### src/rtl/decoder_pkg.sv
// decoder_pkg: FSM state encoding and MODE constants shared by decoder_nto2n_seq.
package decoder_pkg;
  typedef enum logic [1:0] {IDLE, DECODE, SCAN} state_t;
  localparam logic MODE_DECODE = 1'b0;
  localparam logic MODE_SCAN = 1'b1;
endpackage

### src/rtl/decoder_nto2n_seq_dwell_timer.sv
// dwell_timer: loadable down-counter; expire is high while the count sits at zero.
module dwell_timer #(
  parameter int W = 4
) (
  input  logic         clk,
  input  logic         rst_n,
  input  logic         load,
  input  logic         tick,
  input  logic [W-1:0] load_val,
  output logic         expire
);
  logic [W-1:0] cnt_q, cnt_d;
  always_comb cnt_d = load ? load_val : tick ? cnt_q - 1'b1 : cnt_q;
  always_ff @(posedge clk)
    if (!rst_n) cnt_q <= '0;
    else cnt_q <= cnt_d;
  assign expire = (cnt_q == '0);
endmodule

### src/rtl/decoder_nto2n_seq.sv
// decoder_nto2n_seq: registered N-to-2**N decoder with a timed one-hot scan mode.
// Define DECODER_SCAN_WRAP_EN to make the scan wrap forever instead of a single sweep.
module decoder_nto2n_seq
  import decoder_pkg::*;
#(
  parameter int N = 3,
  parameter int DWELL_W = 4
) (
  input  logic              clk,
  input  logic              rst_n,
  input  logic              EN,
  input  logic              MODE,
  input  logic [N-1:0]      I,
  input  logic [DWELL_W-1:0] DWELL,
  input  logic              START,
  output logic [2**N-1:0]   D,
  output logic [N-1:0]      IDX,
  output logic              BUSY,
  output logic              DONE
);
  localparam int W = 2**N;
  state_t state_q, state_d;
  logic [W-1:0] d_q, d_d;
  logic [N-1:0] idx_q, idx_d;
  logic busy_q, busy_d, done_q, done_d;
  logic load, tick, expire;
  dwell_timer #(.W(DWELL_W)) u_timer (
    .clk(clk), .rst_n(rst_n), .load(load), .tick(tick), .load_val(DWELL), .expire(expire)
  );
  // Outputs are computed for the next state so they register alongside it.
  always_comb begin
    state_d = state_q;
    d_d = '0;
    idx_d = '0;
    busy_d = 1'b0;
    done_d = 1'b0;
    load = 1'b0;
    tick = 1'b0;
    unique case (state_q)
      IDLE:
        if (EN && MODE == MODE_DECODE) begin
          state_d = DECODE;
          d_d = W'(1) << I;
          idx_d = I;
        end else if (EN && MODE == MODE_SCAN && START) begin
          state_d = SCAN;
          d_d = W'(1);
          busy_d = 1'b1;
          load = 1'b1;
        end
      DECODE:
        if (EN && MODE == MODE_DECODE) begin
          d_d = W'(1) << I;
          idx_d = I;
        end else state_d = IDLE;
      SCAN:
        if (!EN) state_d = IDLE;
        else if (!expire) begin
          tick = 1'b1;
          d_d = d_q;
          idx_d = idx_q;
          busy_d = 1'b1;
        end else if (&idx_q) begin
          done_d = 1'b1;
`ifdef DECODER_SCAN_WRAP_EN
          load = 1'b1;
          d_d = W'(1);
          busy_d = 1'b1;
`else
          state_d = IDLE;
`endif
        end else begin
          load = 1'b1;
          idx_d = idx_q + 1'b1;
          d_d = d_q << 1;
          busy_d = 1'b1;
        end
      default: state_d = IDLE;
    endcase
  end
  always_ff @(posedge clk)
    if (!rst_n) begin
      state_q <= IDLE;
      d_q <= '0;
      idx_q <= '0;
      busy_q <= 1'b0;
      done_q <= 1'b0;
    end else begin
      state_q <= state_d;
      d_q <= d_d;
      idx_q <= idx_d;
      busy_q <= busy_d;
      done_q <= done_d;
    end
  assign D = d_q;
  assign IDX = idx_q;
  assign BUSY = busy_q;
  assign DONE = done_q;
endmodule

### config.mk
export PLATFORM = ihp-sg13g2
export DESIGN_NAME = decoder_nto2n_seq
export DESIGN_NICKNAME = d
export VERILOG_FILES = /design/src/rtl/decoder_pkg.sv /design/src/rtl/decoder_nto2n_seq_dwell_timer.sv /design/src/rtl/decoder_nto2n_seq.sv
export SDC_FILE = /design/constraint.sdc
export NUM_CORES = 1
export LEC_CHECK = 0
export BUFFER_PORTS_ARGS = -buffer_cell sg13g2_buf_2
export CAP_MARGIN = 20
export CORE_MARGIN = 24
export CORE_UTILIZATION = 35
export DETAILED_ROUTE_END_ITERATION = 10
export GPL_ROUTABILITY_DRIVEN = 1
export PLACE_DENSITY = 0.57
export SLEW_MARGIN = 20
export SYNTH_ARGS = -nofsm -noshare
export SYNTH_HDL_FRONTEND = slang
export SYNTH_SLANG_ARGS = --single-unit
### constraint.sdc
create_clock -name clk -period 2.72 [get_ports clk]
set_input_delay 0.544 -clock clk [delete_from_list [all_inputs] [get_ports clk]]
set_output_delay 0.544 -clock clk [all_outputs]
set_load 0.05 [all_outputs]
; After elaboration in Yosys (flattened, before gate mapping)
; Cells that the tools add are included.
[totals]
inputBits = 12
output_inout_bits = 13
regBits = 19
elab_cells = 60
[op_classes]
eq_ne = 6
add_sub_neg = 2
reduce_logical = 10
muxes = 34
n_shift = 1
bitwise_logic = 1
[ops]
columns = cell, n
row1 = 8-bit 2-to-1 mux, 5
row2 = 8-bit case mux with 3 select lines, 1
row3 = 1-bit 2-to-1 mux, 12
row4 = 2-bit 2-to-1 mux, 6
row5 = 3-bit 2-to-1 mux, 4
row6 = 3-bit inequality test (second input constant), 3
row7 = 4-bit 2-to-1 mux, 2
row8 = 4-bit AND reduction, 2
row9 = 1-bit by 3-bit left shift with 8-bit output (first input constant), 1
row10 = 2-bit case mux with 3 select lines, 1
row11 = 3-bit case mux with 2 select lines, 1
row12 = 4-bit zero test, 1
row13 = 1-bit case mux with 2 select lines, 2
row14 = 4-bit by 1-bit subtractor with 4-bit output (second input constant), 1
row15 = 3-bit by 1-bit adder with 3-bit output (second input constant), 1
row16 = 1-bit logical AND, 3
row17 = 3-bit AND reduction, 1
row18 = 2-bit by 1-bit == test with 1-bit output (second input constant), 1
row19 = 2-bit == test (second input constant), 1
row20 = 2-bit zero test, 1
row21 = 2-bit inequality test (second input constant), 1
row22 = 2-bit nonzero test, 1
row23 = 2-bit OR reduction, 1
row24 = 1-bit inverter, 1

; Logic depth before layout (Yosys ltp)
; Gate-level depths: netlist of the first run.
[depth]
word_depth = 6
depth_mapped = 6
mapped_depth_nobuf = 5

; Hierarchy
; A second synthesis of the first run with hierarchy kept.
[hier_totals]
hier_cells = 111
area_unflattened_um2 = 1797.8
[modules_own_cells]
columns = module, cells_each, instances, area_per_inst_um2, seq_area_each_um2
row1 = decoder_nto2n_seq, 85, 1, 1373.2, 734.8
row2 = dwell_timer, 26, 1, 424.6, 196.0

; Least setup slack after synthesis of the first run
; OpenSTA, ideal clock, no wires.
[synth_timing]
path_type = in2reg
start = input port EN
end = register u_timer.cnt_q[0]
setup_ns = 0.138
stages = 6
n_path_buf = 1
t_arrival_ns = 1.126
path_slack_ns = 1.456
t_required_ns = 2.582
cell_sequence = nand3b_1 -> buf_2 -> a21oi_2 -> nand2b_2 -> a21oi_2 -> a221oi_1
[synth_between]
elab_chain_len = 6
elab_cells_between_ends = 11
classes_between = mux (7) / reduce/logical (4)
[synth_lines]
columns = element, line
row1 = from (decl), decoder_nto2n_seq.sv:11  ; input logic EN,
row2 = 1-bit logical AND (2 in series), decoder_nto2n_seq.sv:45  ; end else if (EN && MODE == MODE_SCAN && START) begin
row3 = 1-bit 2-to-1 mux, decoder_nto2n_seq.sv:45
row4 = 1-bit 2-to-1 mux, decoder_nto2n_seq.sv:41  ; if (EN && MODE == MODE_DECODE) begin
row5 = 1-bit case mux with 2 select lines, decoder_nto2n_seq.sv:39  ; unique case (state_q)
row6 = 4-bit 2-to-1 mux or 2-bit nonzero test (tied branches), --
row7 = to (signal assigned), decoder_nto2n_seq_dwell_timer.sv:16  ; else cnt_q <= cnt_d;
row8 = to (decl), decoder_nto2n_seq_dwell_timer.sv:12  ; logic [W-1:0] cnt_q, cnt_d;
; Parallel ways exist; a longest one is shown, timed or not.
; A chain may end at the register's enable or synchronous reset.

; Worst setup path after layout of the first run
; Ends and elaborated chain as after synthesis.

==> qor.csv, run 1 <==
metric,value,unit
root_buffer,buf_4,
rsz0062_at_grt,no,
area_delta_synth_final,23.3,%
clk_latency,0.19,ns
cp.buffers_inverters,2,
grt.overflow.total,0,
seq_area_frac_synth,0.512,
report.final.slew_viol_count,0,
holdBufCountCts,0,
track_usage,0.0394,
fmax,0.717,GHz
tightest_slew,0.302,ns
drv_cap,0,
wirelength,3770,um
crit_family,compound AO/OA/AOI/OAI gates,
ctsHtreeMaxLevel,2,
fillers,320,
via_count,898,
drc,0,
grt_pass1_vias,964,
viasPerCell,5.65,
grt_first_pass_wirelength,6080,um
power,0.569,mW
clk_pin_slew,0.04,ns
p_leak,170,nW
critPathKind,in -> reg,
numPortBuffers,24,
avgRoutedWirePerCell,23.7,um
hpwlAfterDp,3050,um
antenna_found_initial,0,
path_max_fanout,6,
finalClockSkew,0.00689,ns
drt-metal2-wl,2080,um
grt_max_degree,9,
layout.nets,172,
pwr_density_cell,254,nW/um^2
vdd_ir_drop_max,1640,uV
min_period_over_period,0.513,
postSynthAreaPerCell,16.5,um^2
crit_slowest_cell,buf_1,
dieHeight,120,um
cts_resized,0,
fin_setup_tns,0,ns
num_antenna_cells,0,
synthDistinctLibCells,27,
final-hold-violation-count,0,
fin_crit,1.40,ns
firstDrtPassIters,4,
place.gp.congestion,0.512,
die_x,120,um
wl_metal4,77,um
seq_area,931,um^2
cpMostUsedCell,a21oi_2,
cp_data_arrival_time,1.44,ns
ys_seq_elements,19,
hold_path_class,reg -> reg,
postCtsSetupBuffers,0,
core,4900,um^2
clockBufferDepth,2,
numCtsBuffers,5,
n_tap_cell,0,
required,2.76,ns
start_kind,input port,
status,completed,
io_pins,25,
wl_metal3,1610,um
multi_input_area,811,um^2
drive_gt1_frac,0.233,
cts_tree,done,
start_util,0.371,
rows,18,
worstSetupEndpointType,flip-flop,
netlist_area,1820,um^2
drv_fanout,0,
cpPeakStageDelay,0.18,ns
ant_nets,0,
cts.sinks,19,
synth_cells,110,
dieArea,14400,um^2
yosysWarningCount,1,
crit_chain,buf_2 > nand3b_1 > buf_1 > a21oi_2 > nand2b_2 > a21oi_2 > a221oi_1,
finalSetupViolCount,0,
slew_headroom,0.880,
drtIter0Drc,55,
==> metal layers <==
layer,track usage,up-vias,part of all wire
Metal2,0.101,395,0.55
Metal3,0.0613,14,0.43
Metal4,0,0,0.020
Metal1,-,489,-
Metal5,0,-,0
==> area by class of cell <==
class,instances,share of cell area
clock inverter,1,0.00243
sequential,19,0.416
multi-input combinational,81,0.362
inverter,5,0.0122
clock buffer,5,0.0324
timing repair buffer,29,0.113
tie,19,0.0616
==> stage by stage <==
step	hold WS [ns]	utilization	instances	cell area [um^2]	setup WS, ns
detailed placement	0.300	0.441	153	2160	1.13
CTS	0.313	0.457	159	2240	1.32
global placement	0.289	0.441	153	2160	1.15
finish	0.309	0.457	159	2240	1.32
global route	0.341	0.457	159	2240	1.24
floorplan	0.303	-	128	1950	1.46
==> layout by cell type (no fill, tap or decap) <==
master | netlist | final
inv_1 | 5 | 6
nand3b_1 | 2 | 2
or2_1 | 1 | 1
nand2b_2 | 1 | 1
dfrbpq_1 | 19 | 19
nand2_1 | 2 | 2
a221oi_1 | 8 | 8
a21oi_1 | 13 | 13
nor2b_1 | 2 | 2
nor3_1 | 11 | 11
nor4_2 | 1 | 1
a21o_1 | 2 | 2
tiehi | 1 | 19
a22oi_1 | 1 | 1
buf_1 | 1 | 5
a21oi_2 | 2 | 2
and3_1 | 1 | 1
or2_2 | 1 | 1
or3_2 | 1 | 1
nor2_1 | 13 | 13
o21ai_1 | 6 | 6
nor2_2 | 2 | 2
buf_2 | 2 | 24
nand3_1 | 3 | 3
and2_1 | 7 | 7
buf_4 | 1 | 5
nand2b_1 | 1 | 1
==> synth_stat cells <==
cell type,instances,area (um^2)
buf_4,1,14.5
nor4_2,1,21.8
nor2_2,2,21.8
nand3b_1,2,25.4
a221oi_1,8,116
a21o_1,2,25.4
or2_2,1,10.9
o21ai_1,6,54.4
nor2_1,13,94.3
and3_1,1,12.7
buf_2,2,18.1
and2_1,7,63.5
inv_1,5,27.2
a21oi_2,2,29.0
or2_1,1,9.07
nor2b_1,2,18.1
a21oi_1,13,118
nand3_1,3,27.2
nand2b_1,1,9.07
nand2_1,2,14.5
dfrbpq_1,19,931
tiehi,1,7.26
nor3_1,11,99.8
a22oi_1,1,10.8
or3_2,1,14.5
nand2b_2,1,14.5
buf_1,1,7.26
==> worst paths after layout <==
path,start,endpoint,slack [ns],depth (start not counted)
worst max-delay path,EN,u_timer.cnt_q[0],1.32,7
worst min-delay path,IDX[2],IDX[2],0.31,2
worst max register to register,state_q[0],u_timer.cnt_q[0],1.52,6
worst min register to register,IDX[2],IDX[2],0.31,2
==> logic make-up after synthesis <==
family          synth area share
compound gates             0.195
buf+inv                   0.0370
other cells              0.00400
simple gates               0.252
flops                      0.512
==> tightest hold or removal path: stages, from the launching register on <==
cell	delay [ns]
dfrbpq_1	0.19
inv_1	0.04
a21oi_1	0.05
==> registers in the layout (all words and copies together) (netlist names) <==
| register | count |
|---|---|
| DONE | 1 |
| IDX | 3 |
| BUSY | 1 |
| D | 8 |
| state_q | 2 |
| u_timer.cnt_q | 4 |
==> power breakdown <==
| part | switching (mW) | internal [mW] |
|---|---|---|
| Combinational | 0.0294 | 0.0159 |
| Clock | 0.0636 | 0.0686 |
| Sequential | 0.00395 | 0.387 |
No activity file was read; power rests on OpenSTA's default activity.
==> run 2: changes to the inputs <==
--- a/config.mk
+++ b/config.mk
@@ -5,13 +5,14 @@
 export SDC_FILE = /design/constraint.sdc
 export NUM_CORES = 1
 export LEC_CHECK = 0
+export ABC_AREA = 1
 export BUFFER_PORTS_ARGS = -buffer_cell sg13g2_buf_2
 export CAP_MARGIN = 20
 export CORE_MARGIN = 24
 export CORE_UTILIZATION = 35
 export DETAILED_ROUTE_END_ITERATION = 10
 export GPL_ROUTABILITY_DRIVEN = 1
-export PLACE_DENSITY = 0.57
+export PLACE_DENSITY = 0.59
 export SLEW_MARGIN = 20
 export SYNTH_ARGS = -nofsm -noshare
 export SYNTH_HDL_FRONTEND = slang
==> constraint.sdc (replaced) <==
create_clock -name clk -period 1.2 [get_ports clk]
set_input_delay 0.24 -clock clk [delete_from_list [all_inputs] [get_ports clk]]
set_output_delay 0.24 -clock clk [all_outputs]
set_load 0.05 [all_outputs]
==> run 2 against run 1 <==
Against the previous run:
- setup slack lost 1.2 ns
- non-clock buffer count grew 4
- power grew 140%
- clock skew shrank 0.0044 ns
- first-iteration DRC count grew 56%
- sequential power grew 130%
- critical endpoint is now D[5]
- largest power group unchanged
==> qor.csv, run 2 <==
metric,value,unit
status,completed,
synth.top_cell.area_share,0.478,
drive_gt1_frac,0.212,
fillers,352,
fmax,0.938,GHz
holdBufCountCts,0,
rows,19,
drv_cap,0,
synthDistinctLibCells,23,
avgRoutedWirePerCell,20.3,um
area_delta_synth_final,23.8,%
worstSetupEndpointType,flip-flop,
grt.overflow.total,0,
drc,0,
fin_crit,1.07,ns
drt-metal2-wl,2100,um
clk_latency,0.18,ns
place.gp.congestion,0.473,
postSynthAreaPerCell,14.3,um^2
synthTopCellsByArea,"dfrbpq_1, a21oi_1, nand2_1",
numPortBuffers,24,
crit_slowest_cell,dfrbpq_1,
finalSetupViolCount,0,
clock_power_share,0.209,
slew_headroom,0.931,
viasPerCell,5.39,
start_util,0.364,
wirelength,3840,um
tightest_slew,0.172,ns
firstDrtPassIters,4,
root_buffer,buf_4,
n_tap_cell,0,
ys_seq_elements,19,
p_switching,0.241,mW
min_period_over_period,0.889,
design_area,2410,um^2
cts.sinks,19,
numCtsBuffers,5,
drv_fanout,0,
cp_data_arrival_time,1.12,ns
p_leak,189,nW
ys.flop_type,dfrbpq_1,
cts_tree,done,
comb_power_share,0.122,
antenna_found_initial,0,
critPathKind,reg -> reg,
startpoint,u_timer.cnt_q[0],
via_count,1018,
grt_max_degree,9,
num_antenna_cells,0,
ctsHtreeMaxLevel,2,
cts_resized,0,
track_usage,0.0366,
yosysWarningCount,1,
die_x,123,um
fin_setup_tns,0,ns
crit_chain,nor2_2 > nand3_1 > nand2_2 > buf_4 > buf_1 > o21ai_1 > a21oi_1,
clk_pin_slew,0.04,ns
cpPeakStageDelay,0.22,ns
report.final.slew_viol_count,0,
min_from,rst_n,
final_common_cell,buf_2,
final-hold-violation-count,0,
path_max_fanout,8,
place_area,2330,um^2
clockBufferDepth,2,
seq_area_frac_synth,0.478,
largest_reg_flops,8,
hpwlAfterDp,3220,um
intPower,1.11,mW
dieArea,15000,um^2
netlist_top_cells_count,"dfrbpq_1, a21oi_1, nand2_1",
synth_cells,136,
vdd_ir_drop_max,3980,uV
yosysMostFrequentCell,dfrbpq_1,
power.share.sequential,0.668,
core,5340,um^2
layout.nets,202,
start_kind,flip-flop,
postCtsSetupBuffers,0,
switching_share,0.179,
wl_metal4,108,um
rsz0062_at_grt,no,
io_pins,25,
finalClockSkew,0.00248,ns
drtIter0Drc,86,
ant_nets,0,
wl_metal3,1620,um
pwr_density_cell,560,nW/um^2
grt_pass1_vias,1029,
required,1.25,ns
dieHeight,123,um
layout_common_cells,"buf_2, dfrbpq_1, tiehi",
grt_first_pass_wirelength,6190,um
r2r_start,u_timer.cnt_q[0],
synth_area_leader_cell,dfrbpq_1,
netlist_area,1950,um^2
hold_path_class,in -> reg,
[run 2: cell count changes after synthesis, moves of 7 or more]
cell / before / now
nand2_1: 2 / 17
o21ai_1: 6 / 13
a221oi_1: 8 / 0
inv_1: 5 / 13
nand3_1: 3 / 10
nor3_1: 11 / 2
[run 2: cells by family (layout without fill, tap and decap cells)]
family,count (synthesis),after routing,share of synthesized area
flip-flops,19,19,0.478
AO/OA/AOI/OAI,35,35,0.168
other,1,19,0.00373
AND/OR/NAND/NOR,61,61,0.272
XOR/XNOR,3,3,0.0224
buffers and inverters,17,52,0.0559
[run 2: final cells by class]
type                            count  area, um^2  share of cell area
Timing Repair Buffer               33         292               0.121
Clock inverter                      1        5.44             0.00226
Multi-Input combinational cell     99         900               0.373
Clock buffer                        5        72.6              0.0301
Sequential cell                    19         931               0.386
Tie cell                           19         138              0.0572
Inverter                           13        70.8              0.0294
[run 2: worst paths after layout]
check,to,slack (ns),depth (start not counted)
max,D[5],0.13,7
min reg2reg,u_timer.cnt_q[2],0.34,2
max reg2reg,D[5],0.13,7
min,D[3],0.25,3
[run 2: worst max-delay path, delay by kind of cell, from the launching register on]
family                 cells  cell delay, ns
buffers and inverters      2            0.24
AO/OA/AOI/OAI              2            0.18
AND/OR/NAND/NOR            3            0.31
flip-flops                 1            0.22
[run 2: metrics by stage]
| stage | instances | utilization | power [mW] | hold slack (ns) | setup WS [ns] |
|---|---|---|---|---|---|
| finish | 189 | 0.451 | 1.35 | 0.254 | 0.134 |
| global route | 189 | 0.451 | 1.40 | 0.253 | 0.0358 |
| detailed placement | 183 | 0.436 | 1.08 | 0.326 | 0.104 |
| global placement | 183 | 0.436 | 1.07 | 0.325 | 0.123 |
| CTS | 189 | 0.451 | 1.36 | 0.253 | 0.125 |
| floorplan | 154 | - | 1.02 | 0.315 | 0.164 |
[run 2: metal layers]
layer | GRT usage | share of wire
Metal2 | 0.0907 | 0.55
Metal3 | 0.0592 | 0.42
Metal4 | 0 | 0.028
Metal5 | 0 | 0.0031
[run 2: power by group through the flow]
stage	Clock (mW)	Combinational (mW)	Sequential (mW)
CTS	0.294	0.166	0.901
detailed placement	0	0.164	0.911
global placement	0	0.161	0.910
global route	0.318	0.184	0.903
finish	0.283	0.165	0.902
floorplan	0	0.100	0.925
